==> config.mk <==
export PLATFORM = ihp-sg13g2
export DESIGN_NAME = mul
export DESIGN_NICKNAME = d
export VERILOG_FILES = /design/src/rtl/mul.sv
export SDC_FILE = /design/constraint.sdc
export NUM_CORES = 1
export LEC_CHECK = 0
export BUFFER_PORTS_ARGS = -buffer_cell sg13g2_buf_2
export CAP_MARGIN = 20
export CELL_PAD_IN_SITES_DETAIL_PLACEMENT = 0
export CELL_PAD_IN_SITES_GLOBAL_PLACEMENT = 1
export CORE_MARGIN = 20
export CORE_UTILIZATION = 51
export DETAILED_ROUTE_END_ITERATION = 10
export MAX_ROUTING_LAYER = Metal4
export PLACE_DENSITY = 0.87
export SLEW_MARGIN = 30
export SYNTH_ARGS = -nofsm -noshare
export SYNTH_HDL_FRONTEND = slang
export SYNTH_SLANG_ARGS = --single-unit
==> constraint.sdc <==
create_clock -name clk -period 4.8 [get_ports clk]
set_input_delay 0.24 -clock clk [delete_from_list [all_inputs] [get_ports clk]]
set_output_delay 0.24 -clock clk [all_outputs]
set_load 0.03 [all_outputs]
==> src/rtl/mul.sv <==
// Two-stage pipelined BFloat16 multiplier: stage 1 registers the operands,
// stage 2 computes the product, handles the special cases and registers every output.
module mul (
  input  logic        clk,
  input  logic        rst,
  input  logic        in_valid,
  input  logic [15:0] flp_a,
  input  logic [15:0] flp_b,
  output logic        out_valid,
  output logic [8:0]  exponent,
  output logic [8:0]  exp_unbiased,
  output logic [9:0]  exp_sum,
  output logic [6:0]  prod,
  output logic [15:0] sum
);

  // Stage 1: operand capture
  logic [15:0] a_reg, b_reg;
  logic        v1_reg;

  always_ff @(posedge clk) begin
    if (rst) begin
      a_reg  <= '0;
      b_reg  <= '0;
      v1_reg <= 1'b0;
    end else begin
      v1_reg <= in_valid;
      if (in_valid) begin
        a_reg <= flp_a;
        b_reg <= flp_b;
      end
    end
  end

  // Stage 2 datapath
  logic        sign_next;
  logic [7:0]  ea, eb;
  logic [15:0] p_full;
  logic        norm;
  logic [8:0]  exponent_next;
  logic [8:0]  exp_unbiased_next;
  logic [9:0]  exp_sum_next;
  logic [6:0]  prod_next;
  logic [15:0] sum_next;
  logic        a_zero, b_zero, a_inf, b_inf, a_nan, b_nan;

  assign ea        = a_reg[14:7];
  assign eb        = b_reg[14:7];
  assign sign_next = a_reg[15] ^ b_reg[15];
  assign p_full    = {8'd0, 1'b1, a_reg[6:0]} * {8'd0, 1'b1, b_reg[6:0]};
  assign norm      = p_full[15];
  assign prod_next = norm ? p_full[14:8] : p_full[13:7];

  assign exponent_next     = {1'b0, ea} + {1'b0, eb};
  assign exp_unbiased_next = exponent_next - 9'd127;
  assign exp_sum_next      = {1'b0, exponent_next} - 10'd127 + {9'd0, norm};

  assign a_zero = (ea == 8'd0);
  assign b_zero = (eb == 8'd0);
  assign a_nan  = (ea == 8'hFF) && (a_reg[6:0] != 7'd0);
  assign b_nan  = (eb == 8'hFF) && (b_reg[6:0] != 7'd0);
  assign a_inf  = (ea == 8'hFF) && (a_reg[6:0] == 7'd0);
  assign b_inf  = (eb == 8'hFF) && (b_reg[6:0] == 7'd0);

  // Special cases in priority order: NaN, Inf, zero input, overflow, underflow.
  always_comb begin
    sum_next = {sign_next, exp_sum_next[7:0], prod_next};
    if (a_nan || b_nan || (a_inf && b_zero) || (b_inf && a_zero))
      sum_next = 16'h7FC0;
    else if (a_inf || b_inf)
      sum_next = {sign_next, 8'hFF, 7'd0};
    else if (a_zero || b_zero)
      sum_next = {sign_next, 15'd0};
    else if ($signed(exp_sum_next) >= 10'sd255)
      sum_next = {sign_next, 8'hFF, 7'd0};
    else if ($signed(exp_sum_next) <= 10'sd0)
      sum_next = {sign_next, 15'd0};
  end

  // Stage 2: output registers hold their value between valid results
  logic        out_valid_reg;
  logic [8:0]  exponent_reg, exp_unbiased_reg;
  logic [9:0]  exp_sum_reg;
  logic [6:0]  prod_reg;
  logic [15:0] sum_reg;

  always_ff @(posedge clk) begin
    if (rst) begin
      out_valid_reg    <= 1'b0;
      exponent_reg     <= '0;
      exp_unbiased_reg <= '0;
      exp_sum_reg      <= '0;
      prod_reg         <= '0;
      sum_reg          <= '0;
    end else begin
      out_valid_reg <= v1_reg;
      if (v1_reg) begin
        exponent_reg     <= exponent_next;
        exp_unbiased_reg <= exp_unbiased_next;
        exp_sum_reg      <= exp_sum_next;
        prod_reg         <= prod_next;
        sum_reg          <= sum_next;
      end
    end
  end

  assign out_valid    = out_valid_reg;
  assign exponent     = exponent_reg;
  assign exp_unbiased = exp_unbiased_reg;
  assign exp_sum      = exp_sum_reg;
  assign prod         = prod_reg;
  assign sum          = sum_reg;

endmodule

[Word level (Yosys, flattened, before mapping)]
Cells that the tools add are included.
Storage, ports and cells
  register bits: 85
  input port bits: 35
  output and inout port bits: 52
  word-level logic and storage cells: 42
Operators by class
  add/subtract/negate cells: 4
  multiply operators: 1
  $lt $le $gt $ge: 2
  equal/unequal tests: 2
  muxes and demuxes: 6
  bitwise gates (word level): 1
  reductions and logical operators: 17
Operators with widths (number)
  $mux 15: 4
  $eq 8x8->1 const B: 2
  $logic_not 8->1: 2
  $mul 8x8->16: 1
  $mux 16: 1
  $logic_not 7->1: 2
  $reduce_bool 7->1: 2
  $add 10x1->10: 1
  $ge 10x9->1 const B: 1
  $le 10x1->1 const B: 1
  $sub 9x7->10 const B: 1
  $add 8x8->9: 1
  $sub 9x7->9 const B: 1
  $mux 7: 1
  $logic_and 1x1->1: 6
  $logic_or 1x1->1: 5
  $xor 1x1->1: 1

[Depth between registers and ports, before layout]
Gate-level depths: netlist of run 1.
  depth after elaboration: 9
  depth in mapped cells: 23
  gate-level depth less buffers: 17

[Least setup slack after synthesis of run 1]
OpenSTA, ideal clock, no wires.
  path kind: flip-flop to flip-flop
  start point: reg a_reg[3]
  end point: reg sum_reg[5], in the netlist sum[5]
  setup time: 0.128 ns
  data arrival time: 2.647 ns
  data required time: 4.672 ns
  slack: 2.025 ns
  cell stages (with the launch flop): 22
  buffers on the path: 4
  clock period less this slack: 2.775 ns
  path through: dfrbpq_1 > buf_16 > nand2_1 > xor2_1 > mux2_1 > and2_1 > buf_1 > a221oi_1 > xor2_1 > nor2_1 > a221oi_1 > a21oi_1 > a21oi_1 > or4_1 > and4_1 > buf_2 > mux2_1 > o21ai_1 > and2_1 > buf_2 > nand3_1 > o21ai_1
Between the ends
  cells in the longest elaborated chain, start to end: 8
  elaborated cells on any way between the ends: 19
  those cells by class: add/sub (1); mul (1); order compare (2); mux (6); reduce/logical (9)
Ends and longest elaborated chain
  from (decl): RTL line 18  | logic [15:0] a_reg, b_reg;
  from (signal assigned): RTL line 29  | a_reg <= flp_a;
  $mul 8x8->16: RTL line 50  | assign p_full = {8'd0, 1'b1, a_reg[6:0]} * {8'd0, 1'b1, b_reg[6:0]};
  $add 10x1->10: RTL line 56  | assign exp_sum_next = {1'b0, exponent_next} - 10'd127 + {9'd0, norm};
  $le 10x1->1: RTL line 76  | else if ($signed(exp_sum_next) <= 10'sd0)
  $mux 15: RTL line 76
  $mux 15: RTL line 74  | else if ($signed(exp_sum_next) >= 10'sd255)
  $mux 15: RTL line 72  | else if (a_zero || b_zero)
  $mux 15: RTL line 70  | else if (a_inf || b_inf)
  $mux 16 *: RTL line 68  | if (a_nan || b_nan || (a_inf && b_zero) || (b_inf && a_zero))
  to (signal assigned): RTL line 102  | sum_reg <= sum_next;
  to (decl): RTL line 85  | logic [15:0] sum_reg;
Every way passes the cells marked *; elsewhere a longest branch is shown, timed or not.
A chain may end at the register's enable or synchronous reset.

[Worst setup path after layout of run 1]
  start point: reg b_reg[6]
  end point: reg sum_reg[5], in the netlist sum[5]
Between the ends
  cells in the longest elaborated chain, start to end: 8
  elaborated cells on any way between the ends: 19
  those cells by class: add/sub (1); mul (1); order compare (2); mux (6); reduce/logical (9)
Ends and longest elaborated chain
  from (decl): RTL line 18
  from (signal assigned): RTL line 30  | b_reg <= flp_b;
  $mul 8x8->16: RTL line 50
  $add 10x1->10: RTL line 56
  $le 10x1->1: RTL line 76
  $mux 15: RTL line 76
  $mux 15: RTL line 74
  $mux 15: RTL line 72
  $mux 15: RTL line 70
  $mux 16 *: RTL line 68
Marks and branches as above.

==> impl_metrics.xml, run 1 <==
<?xml version="1.0" encoding="UTF-8"?>
<metrics>
  <group name="power_and_ir_drop">
    <metric name="power.internal" unit="mW">1.63</metric>
    <metric name="power.total" unit="mW">2.08</metric>
    <metric name="power_frac_clock" unit="">0.356</metric>
    <metric name="vdd_drop_max" unit="uV">1760</metric>
    <metric name="power_switching_share" unit="">0.218</metric>
    <metric name="total_leakage_power" unit="nW">717</metric>
    <metric name="powerDensity" unit="mW/mm2">134</metric>
    <metric name="net_sw_power" unit="mW">0.453</metric>
    <metric name="power.share.sequential" unit="">0.493</metric>
    <metric name="share_comb_of_total_power" unit="">0.151</metric>
  </group>
  <group name="worst_setup_path">
    <metric name="reg_to_reg_end" unit="">sum[5]$_SDFFE_PP0P_</metric>
    <metric name="regToRegStartpoint" unit="">b_reg[6]$_SDFFE_PP0P_</metric>
    <metric name="rr_worst_depth" unit="">21</metric>
    <metric name="path_class" unit="">flip-flop to flip-flop</metric>
    <metric name="critical_path.max_fanout" unit="">8</metric>
    <metric name="timing.reg2reg.setup_slack" unit="ns">1.19</metric>
    <metric name="timing.critical_path.arrival" unit="ns">3.78</metric>
    <metric name="timing.critical_path.from_type" unit="">flip-flop</metric>
    <metric name="critPathCaptureType" unit="">flip-flop</metric>
    <metric name="required_time_at_the_worst_slack_endpoint" unit="ns">4.97</metric>
  </group>
  <group name="yosys">
    <metric name="netlist_top_cells_area" unit="">sg13g2_dfrbpq_1 (30%), sg13g2_a21oi_1 (7.8%), sg13g2_nand2_1 (7.1%)</metric>
    <metric name="synth-seq-area-share" unit="">0.301</metric>
    <metric name="synthDistinctLibCells" unit="">39</metric>
    <metric name="synth_area_leader_cell" unit="">sg13g2_dfrbpq_1</metric>
    <metric name="synthDominantCellAreaShare" unit="">0.301</metric>
    <metric name="netlist_instances" unit="">1075</metric>
    <metric name="post_syn_area_per_cell" unit="um2">12.9</metric>
    <metric name="yosys_register_bits" unit="">85</metric>
    <metric name="ys_warn_count" unit="">1</metric>
    <metric name="syn-cell-area" unit="mm2">0.0138</metric>
  </group>
  <group name="timing">
    <metric name="grt_setup_unrepaired" unit="">false</metric>
    <metric name="finalHoldViolCount" unit="">0</metric>
    <metric name="finalSetupTns" unit="ns">0</metric>
    <metric name="report.final.slew_viol_count" unit="">0</metric>
    <metric name="maxClockFrequency" unit="GHz">0.277</metric>
    <metric name="worst_pin_slew" unit="ns">0.411</metric>
    <metric name="post-route-period-util" unit="">0.752</metric>
    <metric name="finalClockSkew" unit="ns">0.00202</metric>
    <metric name="pins_over_their_fanout_limit" unit="">1</metric>
    <metric name="post-route-min-period" unit="ns">3.61</metric>
    <metric name="max_slew_margin" unit="">0.836</metric>
    <metric name="setup_viol" unit="">0</metric>
  </group>
  <group name="routing">
    <metric name="detail_route.wirelength.metal2" unit="um">13900</metric>
    <metric name="drt.antenna.violating_nets" unit="">0</metric>
    <metric name="avgViaCountPerCell" unit="">5.89</metric>
    <metric name="initialDrtViolationCount" unit="">313</metric>
    <metric name="dr.pass1.iters" unit="">5</metric>
    <metric name="wl" unit="um">28300</metric>
    <metric name="routedWlPerCell" unit="um">22.5</metric>
    <metric name="detailroute.via_count" unit="">7388</metric>
    <metric name="metal4WireLength" unit="um">608</metric>
    <metric name="route.detailed.drc" unit="">0</metric>
    <metric name="metal3RoutedLength" unit="um">13800</metric>
  </group>
  <group name="grt">
    <metric name="largest_net_degree_at_the_start_of_global_routing" unit="">17</metric>
    <metric name="grt_pass1_wl" unit="um">45400</metric>
    <metric name="grt_pass1_vias" unit="">7546</metric>
    <metric name="gr-usage-metal2" unit="">0.205</metric>
    <metric name="antenna_violations_before_repair" unit="">0</metric>
    <metric name="grt_util_metal4" unit="">0.000527</metric>
    <metric name="grt_util_all_layers" unit="">0.125</metric>
    <metric name="grt-busiest-layer" unit="">Metal2</metric>
    <metric name="globalRoute.totalOverflow" unit="">0</metric>
    <metric name="grtUsagemetal3" unit="">0.161</metric>
  </group>
  <group name="cts">
    <metric name="cts_setup_buffers" unit="">0</metric>
    <metric name="clock_tree.root_cell" unit="">sg13g2_buf_8</metric>
    <metric name="clock-sinks" unit="">85</metric>
    <metric name="cts-htree-levels" unit="">4</metric>
    <metric name="post_cts_resize_count" unit="">0</metric>
    <metric name="cts_max_path_buffers" unit="">2</metric>
    <metric name="clock_pin_slew_reported_for_the_worst_setup_and_hold_paths_after_clock_tree_synthesis" unit="ns">0.03</metric>
    <metric name="cts_hold_repair.buffers" unit="">0</metric>
    <metric name="clk_latency" unit="ns">0.30</metric>
    <metric name="cts_tree" unit="">built</metric>
    <metric name="cts_buffers" unit="">17</metric>
  </group>
  <group name="job">
    <metric name="maxCapViolCount" unit="">0</metric>
  </group>
  <group name="floorplanning">
    <metric name="core-area" unit="mm2">0.0261</metric>
    <metric name="n_tap_cell" unit="">0</metric>
    <metric name="rows" unit="">42</metric>
    <metric name="fp.dieArea" unit="mm2">0.0419</metric>
    <metric name="initial_utilization" unit="">0.531</metric>
    <metric name="die_h" unit="um">205</metric>
    <metric name="fp.dieW" unit="um">205</metric>
    <metric name="io_pins" unit="">87</metric>
  </group>
  <group name="finish">
    <metric name="drive_gt1_frac" unit="">0.0948</metric>
    <metric name="flow.area_growth_from_synthesis" unit="%">12.2</metric>
    <metric name="nets" unit="">1281</metric>
    <metric name="n_antenna_cell" unit="">0</metric>
    <metric name="post-route-cell-area" unit="mm2">0.0155</metric>
    <metric name="final-instance-count-excl-fill" unit="">1255</metric>
    <metric name="layout.core_utilization" unit="">0.596</metric>
  </group>
  <group name="place">
    <metric name="buffer_ports.inserted" unit="">86</metric>
    <metric name="gp_congestion" unit="">0.652</metric>
    <metric name="placed_cell_area" unit="mm2">0.0147</metric>
    <metric name="numPlacedInstances" unit="">1227</metric>
    <metric name="detailedPlacementHpwl" unit="um">23000</metric>
  </group>
  <group name="outcome">
    <metric name="failing_checks" unit="">max-fanout violations</metric>
    <metric name="status" unit="">finished, violations left</metric>
  </group>
  <group name="worst_hold_path">
    <metric name="holdCritStartpoint" unit="">flp_a[13]</metric>
    <metric name="min_to" unit="">a_reg[13]$_SDFFE_PP0P_</metric>
    <metric name="worst_hold_path.num_cells" unit="">3</metric>
    <metric name="timing.hold.worst.class" unit="">input pin to flip-flop</metric>
  </group>
</metrics>
-- placed cells by master, fill, tap and decap left out, types with 13 or more instances in the layout --
master,n
sg13g2_a21o_1,14
sg13g2_a21oi_1,119
sg13g2_a221oi_1,20
sg13g2_a22oi_1,22
sg13g2_and2_1,34
sg13g2_buf_1,83
sg13g2_buf_16,16
sg13g2_buf_2,86
sg13g2_dfrbpq_1,85
sg13g2_inv_1,38
sg13g2_nand2_1,136
sg13g2_nand2b_1,46
sg13g2_nand3_1,26
sg13g2_nand4_1,13
sg13g2_nor2_1,98
sg13g2_nor2b_1,29
sg13g2_nor3_1,32
sg13g2_o21ai_1,87
sg13g2_or2_1,22
sg13g2_tiehi,85
sg13g2_xnor2_1,60
sg13g2_xor2_1,30
-- critical path: stages (launching register included) --
cell and delay (ns):
sg13g2_dfrbpq_1 0.23, sg13g2_buf_1 0.16, sg13g2_buf_1 0.18, sg13g2_buf_1 0.17, sg13g2_nor2b_1 0.07, sg13g2_and4_1 0.10
sg13g2_nor3_1 0.13, sg13g2_a21oi_1 0.13, sg13g2_o21ai_1 0.26, sg13g2_a221oi_1 0.17, sg13g2_nor4_2 0.21, sg13g2_xnor2_1 0.16
sg13g2_or2_1 0.13, sg13g2_a21oi_1 0.14, sg13g2_or4_1 0.15, sg13g2_and4_1 0.20, sg13g2_buf_1 0.18, sg13g2_mux2_1 0.21
sg13g2_o21ai_1 0.09, sg13g2_and2_1 0.20, sg13g2_nand3_1 0.11, sg13g2_o21ai_1 0.10
-- how the worst max path moves through the flow --
stage	from	end	slack [ns]
6_report	b_reg[6]$_SDFFE_PP0P_	sum[5]$_SDFFE_PP0P_	1.19
5_1_grt	b_reg[6]$_SDFFE_PP0P_	sum[3]$_SDFFE_PP0P_	0.80
4_1_cts	b_reg[6]$_SDFFE_PP0P_	sum[5]$_SDFFE_PP0P_	1.19
3_5_place_dp	b_reg[6]$_SDFFE_PP0P_	sum[5]$_SDFFE_PP0P_	1.21
3_3_place_gp	b_reg[6]$_SDFFE_PP0P_	sum[5]$_SDFFE_PP0P_	1.30
2_1_floorplan	a_reg[3]$_SDFFE_PP0P_	sum[5]$_SDFFE_PP0P_	2.02
-- logic make-up (layout without fill, tap and decap cells) --
logic type                Yosys count  after routing  share of synthesized area
and+or+nand+nor                   493            493                      0.308
AOI/OAI and AO/OA                 264            264                      0.188
buffers and inverters             130            226                     0.0920
xor gates and xnor gates           90             90                     0.0944
DFF                                85             85                      0.301
muxes                              12             12                     0.0157
other                               1             85                   0.000524
-- area by class of cell --
class	instances	area, um2
Timing Repair Buffer	169	1380
Tie cell	85	617
Clock buffer	17	749
Sequential cell	85	4160
Inverter	29	165
Fill cell	1516	10500
Multi-Input combinational cell	859	8400
Clock inverter	11	59.9
-- stage by stage --
| step | setup slack, ns | hold slack [ns] |
|---|---|---|
| 3_3_place_gp | 1.30 | 0.295 |
| 2_1_floorplan | 2.02 | 0.291 |
| 5_1_grt | 0.803 | 0.0813 |
| 3_5_place_dp | 1.21 | 0.291 |
| 6_report | 1.19 | 0.114 |
| 4_1_cts | 1.19 | 0.0909 |
-- Yosys cell counts, drive strengths merged --
| library cell | count |
|---|---|
| mux2 | 12 |
| or3 | 6 |
| xor2 | 30 |
| nand2 | 144 |
| a221oi | 20 |
| nor2 | 100 |
| nand3b | 9 |
| a21oi | 120 |
| or4 | 1 |
| and2 | 34 |
| nand3 | 26 |
| xnor2 | 60 |
| nor4 | 13 |
| a21o | 15 |
| tiehi | 1 |
| nor3 | 32 |
| and3 | 8 |
| dfrbpq | 85 |
| a22oi | 22 |
| nor2b | 30 |
| o21ai | 87 |
| inv | 29 |
| buf | 101 |
| nand2b | 46 |
| or2 | 22 |
| nand4 | 13 |
| and4 | 9 |
-- power by group through the flow --
stage | logic (mW) | registers (mW) | clock network (mW)
after global routing | 0.349 | 1.03 | 0.784
after global placement | 0.309 | 1.04 | 0
final | 0.315 | 1.03 | 0.741
after detailed placement | 0.311 | 1.04 | 0
after CTS | 0.313 | 1.03 | 0.753
after floorplan | 0.236 | 1.04 | 0
-- layer usage --
layer / up-vias / share of wire
Metal1: 3965 / -
Metal2: 3283 / 0.49
Metal3: 140 / 0.49
Metal4: 0 / 0.021
Metal5: - / 0
Power figures use the tool's default switching activity.
==> run 2, diff against run 1 <==
ABC_AREA = 1   (was default)
CORE_UTILIZATION = 41   (was 51)
PLACE_DENSITY = 0.76   (was 0.87)
clock period = 3.18 ns   (was 4.8 ns; I/O delays follow)
==> run 2 against run 1 <==
The run still ends with max-fanout violations unresolved; global-route usage shrank 2.4 points; maximum frequency rose by 17%; setup slack got worse by 1.1 ns; sequential power increased by 54%; highest routed layer unchanged.
==> impl_metrics.xml, run 2 <==
<?xml version="1.0" encoding="UTF-8"?>
<metrics>
  <group name="finish">
    <metric name="n_antenna_cell" unit="">0</metric>
    <metric name="flow.area_growth_from_synthesis" unit="%">23.0</metric>
    <metric name="mostFrequentLayoutCell" unit="">sg13g2_nand2_1</metric>
    <metric name="layout.core_utilization" unit="">0.515</metric>
    <metric name="nets" unit="">1222</metric>
    <metric name="layout_common_cells" unit="">sg13g2_nand2_1 (157), sg13g2_inv_1 (108), sg13g2_buf_1 (108), sg13g2_a21oi_1 (105), sg13g2_buf_2 (96)</metric>
    <metric name="drive_gt1_frac" unit="">0.171</metric>
    <metric name="final-instance-count-excl-fill" unit="">1196</metric>
    <metric name="post-route-cell-area" unit="mm2">0.0145</metric>
  </group>
  <group name="grt">
    <metric name="grt_pass1_wl" unit="um">38000</metric>
    <metric name="largest_net_degree_at_the_start_of_global_routing" unit="">17</metric>
    <metric name="grt_util_all_layers" unit="">0.102</metric>
    <metric name="grt_pass1_vias" unit="">6343</metric>
    <metric name="globalRoute.totalOverflow" unit="">0</metric>
    <metric name="antenna_violations_before_repair" unit="">0</metric>
  </group>
  <group name="worst_setup_path">
    <metric name="crit_path_max_incr_delay" unit="ns">0.25</metric>
    <metric name="regToRegStartpoint" unit="">b_reg[6]$_SDFFE_PP0P_</metric>
    <metric name="worst_setup_path_startpoint" unit="">b_reg[6]$_SDFFE_PP0P_</metric>
    <metric name="slowest_stage" unit="">sg13g2_dfrbpq_2</metric>
    <metric name="critical_path.max_fanout" unit="">8</metric>
    <metric name="critPathCaptureType" unit="">flip-flop</metric>
    <metric name="crit_end" unit="">sum[4]$_SDFFE_PP0P_</metric>
    <metric name="required_time_at_the_worst_slack_endpoint" unit="ns">3.36</metric>
    <metric name="timing.reg2reg.setup_slack" unit="ns">0.10</metric>
    <metric name="rr_worst_depth" unit="">30</metric>
    <metric name="path_class" unit="">flip-flop to flip-flop</metric>
    <metric name="reg_to_reg_end" unit="">sum[4]$_SDFFE_PP0P_</metric>
    <metric name="critical-path-top-cell-by-count" unit="">sg13g2_buf_1</metric>
    <metric name="timing.critical_path.arrival" unit="ns">3.25</metric>
    <metric name="timing.critical_path.from_type" unit="">flip-flop</metric>
  </group>
  <group name="place">
    <metric name="gp_congestion" unit="">0.649</metric>
    <metric name="detailedPlacementHpwl" unit="um">20000</metric>
    <metric name="pre_cts_slack" unit="ns">-0.0782</metric>
    <metric name="numPlacedInstances" unit="">1114</metric>
    <metric name="buffer_ports.inserted" unit="">86</metric>
    <metric name="placed_cell_area" unit="mm2">0.0131</metric>
  </group>
  <group name="routing">
    <metric name="wl" unit="um">24400</metric>
    <metric name="detail_route.wirelength.metal2" unit="um">14000</metric>
    <metric name="initialDrtViolationCount" unit="">211</metric>
    <metric name="dr.pass1.iters" unit="">4</metric>
    <metric name="drt.antenna.violating_nets" unit="">0</metric>
    <metric name="avgViaCountPerCell" unit="">5.26</metric>
    <metric name="metal3RoutedLength" unit="um">10100</metric>
    <metric name="route.detailed.drc" unit="">0</metric>
    <metric name="routedWlPerCell" unit="um">20.4</metric>
    <metric name="metal4WireLength" unit="um">347</metric>
    <metric name="detailroute.via_count" unit="">6286</metric>
  </group>
  <group name="timing">
    <metric name="fin_ws" unit="ns">0.104</metric>
    <metric name="finalClockSkew" unit="ns">0.0102</metric>
    <metric name="max_slew_margin" unit="">0.850</metric>
    <metric name="setup_viol" unit="">0</metric>
    <metric name="report.final.slew_viol_count" unit="">0</metric>
    <metric name="pins_over_their_fanout_limit" unit="">1</metric>
    <metric name="grt_setup_unrepaired" unit="">true</metric>
    <metric name="maxClockFrequency" unit="GHz">0.325</metric>
    <metric name="post-route-min-period" unit="ns">3.08</metric>
    <metric name="post-route-period-util" unit="">0.967</metric>
    <metric name="fin_hold_ws" unit="ns">0.0261</metric>
    <metric name="worst_pin_slew" unit="ns">0.377</metric>
    <metric name="finalHoldViolCount" unit="">0</metric>
  </group>
  <group name="power_and_ir_drop">
    <metric name="vdd_drop_max" unit="uV">10200</metric>
    <metric name="net_sw_power" unit="mW">0.825</metric>
    <metric name="powerDensity" unit="mW/mm2">236</metric>
    <metric name="power_frac_clock" unit="">0.324</metric>
    <metric name="total_leakage_power" unit="nW">913</metric>
    <metric name="power.share.sequential" unit="">0.463</metric>
    <metric name="power.internal" unit="mW">2.60</metric>
    <metric name="share_comb_of_total_power" unit="">0.212</metric>
    <metric name="power_switching_share" unit="">0.241</metric>
  </group>
  <group name="cts">
    <metric name="cts-htree-levels" unit="">4</metric>
    <metric name="clk_latency" unit="ns">0.30</metric>
    <metric name="cts_max_path_buffers" unit="">2</metric>
    <metric name="clock-sinks" unit="">85</metric>
    <metric name="clock_tree.root_cell" unit="">sg13g2_buf_8</metric>
    <metric name="cts_tree" unit="">built</metric>
    <metric name="cts_buffers" unit="">17</metric>
    <metric name="clock_pin_slew_reported_for_the_worst_setup_and_hold_paths_after_clock_tree_synthesis" unit="ns">0.03</metric>
  </group>
  <group name="floorplanning">
    <metric name="fp.dieW" unit="um">210</metric>
    <metric name="initial_utilization" unit="">0.418</metric>
    <metric name="fp.dieArea" unit="mm2">0.0439</metric>
    <metric name="die_h" unit="um">210</metric>
    <metric name="io_pins" unit="">87</metric>
    <metric name="n_tap_cell" unit="">0</metric>
    <metric name="rows" unit="">44</metric>
    <metric name="core-area" unit="mm2">0.0282</metric>
  </group>
  <group name="yosys">
    <metric name="synthDistinctLibCells" unit="">34</metric>
    <metric name="ys_warn_count" unit="">1</metric>
    <metric name="synth_area_leader_cell" unit="">sg13g2_dfrbpq_1</metric>
    <metric name="yosys-top-cells-count" unit="">sg13g2_nand2_1 (174), sg13g2_a21oi_1 (107), sg13g2_inv_1 (101)</metric>
    <metric name="netlist_instances" unit="">920</metric>
    <metric name="syn-cell-area" unit="mm2">0.0118</metric>
    <metric name="post-synth-top-count-cell" unit="">sg13g2_nand2_1</metric>
    <metric name="ys_dominant_reg_cell" unit="">sg13g2_dfrbpq_1</metric>
    <metric name="synth-seq-area-share" unit="">0.353</metric>
    <metric name="post_syn_area_per_cell" unit="um2">12.8</metric>
    <metric name="yosys_register_bits" unit="">85</metric>
    <metric name="netlist_top_cells_area" unit="">sg13g2_dfrbpq_1 (35%), sg13g2_nand2_1 (11%), sg13g2_a21oi_1 (8.2%)</metric>
    <metric name="synthDominantCellAreaShare" unit="">0.353</metric>
  </group>
  <group name="job">
    <metric name="maxCapViolCount" unit="">0</metric>
  </group>
  <group name="outcome">
    <metric name="failing_checks" unit="">max-fanout violations</metric>
    <metric name="status" unit="">finished, violations left</metric>
  </group>
  <group name="worst_hold_path">
    <metric name="timing.hold.worst.class" unit="">input pin to flip-flop</metric>
  </group>
</metrics>
run 2: changes by cell type in the layout (fill, tap and decap cells not counted), sizes merged, moves of 18 or more:
cell | before | now
a221oi | 20 | 2
and2 | 34 | 7
buf | 186 | 223
inv | 40 | 119
nand2 | 144 | 201
nand2b | 46 | 20
nand3 | 26 | 60
nor2 | 100 | 52
nor3 | 32 | 4
or2 | 22 | 1
run 2: power groups by stage:
| stage | sequential, mW | clock (mW) | combinational, mW |
|---|---|---|---|
| after floorplan | 1.62 | 0 | 0.460 |
| after global placement | 1.59 | 0 | 0.638 |
| after detailed placement | 1.60 | 0 | 0.639 |
| after CTS | 1.59 | 1.13 | 0.643 |
| after global routing | 1.59 | 1.18 | 0.809 |
| final | 1.59 | 1.11 | 0.726 |
run 2: layout make-up:
| cell class | count | area [um2] |
|---|---|---|
| Tie cell | 85 | 617 |
| Fill cell | 1740 | 13700 |
| Inverter | 108 | 611 |
| Timing Repair Buffer | 206 | 1700 |
| Multi-Input combinational cell | 684 | 6580 |
| Clock buffer | 17 | 749 |
| Clock inverter | 11 | 59.9 |
| Sequential cell | 85 | 4180 |
run 2: routing by layer:
layer	track usage	vias to the layer above	share of wire
Metal4	0	0	0.014
Metal5	-	-	0
Metal1	-	3503	-
Metal2	0.186	2720	0.57
Metal3	0.115	63	0.41
run 2: critical path: cells and delay by family (launching register included):
kind                   cells  cell delay [ns]
XOR/XNOR                   7             0.97
flip-flops                 1             0.25
buffers and inverters     14             0.98
AO/OA/AOI/OAI              3             0.24
AND/OR/NAND/NOR            6             0.52
run 2: worst min path at each step:
stage,start,endpoint,slack [ns],cells past startpoint
after floorplan,flp_b[13],b_reg[13]$_SDFFE_PP0P_,0.26,2
after global placement,prod[2]$_SDFFE_PP0P_,prod[2]$_SDFFE_PP0P_,0.30,2
after detailed placement,prod[2]$_SDFFE_PP0P_,prod[2]$_SDFFE_PP0P_,0.30,2
after CTS,in_valid,a_reg[14]$_SDFFE_PP0P_,0.001,2
after global routing,in_valid,a_reg[14]$_SDFFE_PP0P_,0.01,2
final,in_valid,a_reg[14]$_SDFFE_PP0P_,0.03,2
run 2: through the flow:
| stage | power, mW | setup TNS (ns) |
|---|---|---|
| after CTS | 3.36 | 0 |
| after global routing | 3.58 | -2.56 |
| after detailed placement | 2.23 | -0.512 |
| after global placement | 2.23 | -0.0337 |
| after floorplan | 2.08 | 0 |
| final | 3.42 | 0 |
run 2: kinds of logic after synthesis:
group | Yosys count | synth area share
compound gates | 212 | 0.168
xor+xnor | 88 | 0.108
buf+inv | 150 | 0.0972
flops | 85 | 0.353
other cells | 1 | 0.000615
simple gates | 384 | 0.272
run 2: repair_timing:
action	4_1_cts	5_1_grt
gates cloned	0	0
gates resized for setup	8	49
pin swaps	2	48
setup buffers	1	54
endpoints found under the setup margin	9	17
hold buffers	0	0
==> run 3, diff against run 2 <==
ABC_AREA = default   (was 1)
CORE_UTILIZATION = 42   (was 41)
==> run 3 against run 2 <==
The run still ends with max-fanout violations unresolved; critical path depth down 8; sequential power fell by 3%; via count increased by 23%; cell count increased by 11%; count of clock-buffer cells in the layout did not move; register-to-register slack improved by 0.07 ns; non-clock buffer count is 40 higher; power is 6.3% lower; wire length is 26% higher; critical endpoint is now sum[6]$_SDFFE_PP0P_; largest power group unchanged.
==> impl_metrics.xml, run 3 (same netlist as run 1, synthesis figures left out) <==
<?xml version="1.0" encoding="UTF-8"?>
<metrics>
  <group name="routing">
    <metric name="routedWlPerCell" unit="um">23.1</metric>
    <metric name="drt.antenna.violating_nets" unit="">0</metric>
    <metric name="avgViaCountPerCell" unit="">5.80</metric>
    <metric name="route.detailed.drc" unit="">0</metric>
    <metric name="initialDrtViolationCount" unit="">405</metric>
    <metric name="detailroute.via_count" unit="">7731</metric>
    <metric name="dr.pass1.iters" unit="">5</metric>
    <metric name="wl" unit="um">30700</metric>
  </group>
  <group name="cts">
    <metric name="clk_latency" unit="ns">0.30</metric>
    <metric name="clock_tree.root_cell" unit="">sg13g2_buf_8</metric>
    <metric name="cts_max_path_buffers" unit="">2</metric>
    <metric name="cts-htree-levels" unit="">4</metric>
    <metric name="cts_tree" unit="">built</metric>
    <metric name="cts_buffers" unit="">17</metric>
    <metric name="clock-sinks" unit="">85</metric>
    <metric name="clock_pin_slew_reported_for_the_worst_setup_and_hold_paths_after_clock_tree_synthesis" unit="ns">0.03</metric>
  </group>
  <group name="finish">
    <metric name="flow.area_growth_from_synthesis" unit="%">18.5</metric>
    <metric name="mostFrequentLayoutCell" unit="">sg13g2_nand2_1</metric>
    <metric name="nets" unit="">1358</metric>
    <metric name="fillerInstances" unit="">1990</metric>
    <metric name="n_antenna_cell" unit="">0</metric>
    <metric name="layout_common_cells" unit="">sg13g2_nand2_1 (134), sg13g2_buf_1 (131), sg13g2_a21oi_1 (115), sg13g2_buf_2 (103), sg13g2_nor2_1 (97)</metric>
    <metric name="final-instance-count-excl-fill" unit="">1332</metric>
    <metric name="drive_gt1_frac" unit="">0.133</metric>
  </group>
  <group name="floorplanning">
    <metric name="rows" unit="">47</metric>
    <metric name="fp.dieArea" unit="mm2">0.0491</metric>
    <metric name="core-area" unit="mm2">0.0321</metric>
    <metric name="fp.dieW" unit="um">222</metric>
    <metric name="die_h" unit="um">222</metric>
    <metric name="io_pins" unit="">87</metric>
    <metric name="initial_utilization" unit="">0.430</metric>
    <metric name="n_tap_cell" unit="">0</metric>
  </group>
  <group name="place">
    <metric name="buffer_ports.inserted" unit="">86</metric>
    <metric name="numPlacedInstances" unit="">1283</metric>
    <metric name="detailedPlacementHpwl" unit="um">24800</metric>
    <metric name="gp_congestion" unit="">0.643</metric>
  </group>
  <group name="timing">
    <metric name="finalClockSkew" unit="ns">0.00874</metric>
    <metric name="maxClockFrequency" unit="GHz">0.332</metric>
    <metric name="finalHoldViolCount" unit="">0</metric>
    <metric name="worst_pin_slew" unit="ns">0.410</metric>
    <metric name="max_slew_margin" unit="">0.836</metric>
    <metric name="post-route-period-util" unit="">0.947</metric>
    <metric name="pins_over_their_fanout_limit" unit="">1</metric>
    <metric name="post-route-min-period" unit="ns">3.01</metric>
    <metric name="setup_viol" unit="">0</metric>
    <metric name="report.final.slew_viol_count" unit="">0</metric>
    <metric name="finalSetupTns" unit="ns">0</metric>
  </group>
  <group name="outcome">
    <metric name="failing_checks" unit="">max-fanout violations</metric>
    <metric name="status" unit="">finished, violations left</metric>
  </group>
  <group name="grt">
    <metric name="antenna_violations_before_repair" unit="">0</metric>
    <metric name="globalRoute.totalOverflow" unit="">0</metric>
    <metric name="largest_net_degree_at_the_start_of_global_routing" unit="">17</metric>
    <metric name="grt_pass1_wl" unit="um">47700</metric>
    <metric name="grt_pass1_vias" unit="">7670</metric>
    <metric name="grt_util_all_layers" unit="">0.114</metric>
  </group>
  <group name="worst_setup_path">
    <metric name="required_time_at_the_worst_slack_endpoint" unit="ns">3.36</metric>
    <metric name="timing.critical_path.arrival" unit="ns">3.19</metric>
    <metric name="path_class" unit="">flip-flop to flip-flop</metric>
    <metric name="timing.critical_path.from_type" unit="">flip-flop</metric>
    <metric name="critPathCaptureType" unit="">flip-flop</metric>
    <metric name="critical_path.max_fanout" unit="">8</metric>
  </group>
  <group name="power_and_ir_drop">
    <metric name="power.share.sequential" unit="">0.484</metric>
    <metric name="total_leakage_power" unit="nW">1050</metric>
    <metric name="power_frac_clock" unit="">0.355</metric>
    <metric name="vdd_drop_max" unit="uV">4570</metric>
    <metric name="power_switching_share" unit="">0.223</metric>
    <metric name="power.internal" unit="mW">2.49</metric>
    <metric name="powerDensity" unit="mW/mm2">195</metric>
    <metric name="net_sw_power" unit="mW">0.716</metric>
    <metric name="share_comb_of_total_power" unit="">0.161</metric>
  </group>
  <group name="worst_hold_path">
    <metric name="timing.hold.worst.class" unit="">input pin to flip-flop</metric>
  </group>
  <group name="job">
    <metric name="maxCapViolCount" unit="">0</metric>
  </group>
</metrics>
==> run 3: cell types whose count changed in the layout (fill, tap and decap cells not counted), sizes merged, moves of 15 or more <==
cell / previous run / this run
inv: 119 / 40
nand2: 201 / 144
nor2: 52 / 100
buf: 223 / 263
nand3: 60 / 26
nor3: 4 / 32
and2: 7 / 34
nand2b: 20 / 46
or2: 1 / 22
a221oi: 2 / 20
a22oi: 5 / 22
nor2b: 15 / 30
==> run 3: critical path: stages, from the launching register on <==
cell	delay, ns
sg13g2_dfrbpq_2	0.20
sg13g2_buf_8	0.09
sg13g2_buf_4	0.09
sg13g2_and4_2	0.20
sg13g2_nor2_1	0.05
sg13g2_o21ai_1	0.13
sg13g2_or2_1	0.11
sg13g2_o21ai_1	0.09
sg13g2_buf_2	0.11
sg13g2_buf_1	0.07
sg13g2_and4_1	0.09
sg13g2_nor4_2	0.19
sg13g2_xnor2_1	0.18
sg13g2_nand2_1	0.09
sg13g2_a221oi_1	0.18
sg13g2_buf_2	0.14
sg13g2_o21ai_1	0.10
sg13g2_o21ai_1	0.13
sg13g2_a221oi_1	0.14
sg13g2_or2_1	0.14
sg13g2_a221oi_1	0.19
sg13g2_a21oi_1	0.11
sg13g2_nor2_1	0.07
==> run 3: per-layer routing <==
| layer | global-route usage | vias up | routed length (um) |
|---|---|---|---|
| Metal5 | - | - | 0 |
| Metal4 | 0 | 0 | 848 |
| Metal3 | 0.127 | 151 | 12800 |
| Metal2 | 0.212 | 3451 | 17100 |
| Metal1 | - | 4129 | - |
==> run 3: cell type report <==
class / instances / area (um2) / area share
Sequential cell: 85 / 4180 / 0.255
Clock buffer: 17 / 749 / 0.0457
Clock inverter: 11 / 59.9 / 0.00365
Inverter: 29 / 165 / 0.0101
Tie cell: 85 / 617 / 0.0376
Timing Repair Buffer: 246 / 2140 / 0.131
Multi-Input combinational cell: 859 / 8490 / 0.518
==> run 3: power by group through the flow <==
| stage | combinational, mW | clock [mW] | sequential [mW] |
|---|---|---|---|
| after floorplan | 0.356 | 0 | 1.57 |
| after global placement | 0.497 | 0 | 1.56 |
| after detailed placement | 0.500 | 0 | 1.56 |
| after CTS | 0.503 | 1.16 | 1.55 |
| after global routing | 0.571 | 1.21 | 1.56 |
| final | 0.516 | 1.14 | 1.55 |
==> run 3: per-stage QoR <==
stage | power (mW) | utilization | setup slack (ns) | hold WS, ns | cell area (um2)
final | 3.20 | 0.510 | 0.170 | 0.0326 | 16400
after global routing | 3.34 | 0.510 | -0.0329 | 0.00744 | 16400
after CTS | 3.22 | 0.500 | 0.0547 | 0.00449 | 16100
after detailed placement | 2.06 | 0.475 | 0.0642 | 0.289 | 15300
after global placement | 2.06 | 0.475 | 0.145 | 0.292 | 15300
after floorplan | 1.93 | - | 0.405 | 0.265 | 14400
==> run 3: path summary, 6_finish.rpt <==
kind                         start               endpoint  slack (ns)  cells after the start
max          a_reg[3]$_SDFFE_PP0P_    sum[6]$_SDFFE_PP0P_        0.17                     22
min                       flp_b[0]  b_reg[0]$_SDFFE_PP0P_        0.03                      3
max reg2reg  a_reg[3]$_SDFFE_PP0P_    sum[6]$_SDFFE_PP0P_        0.17                     22
min reg2reg   sum[15]$_SDFFE_PP0P_   sum[15]$_SDFFE_PP0P_        0.30                      2
==> run 3: repair_timing <==
action	4_1_cts	5_1_grt
resized for setup	0	42
endpoints found under the setup margin	0	31
hold buffers	0	0
endpoints found under the hold margin	0	0
setup buffers	0	21
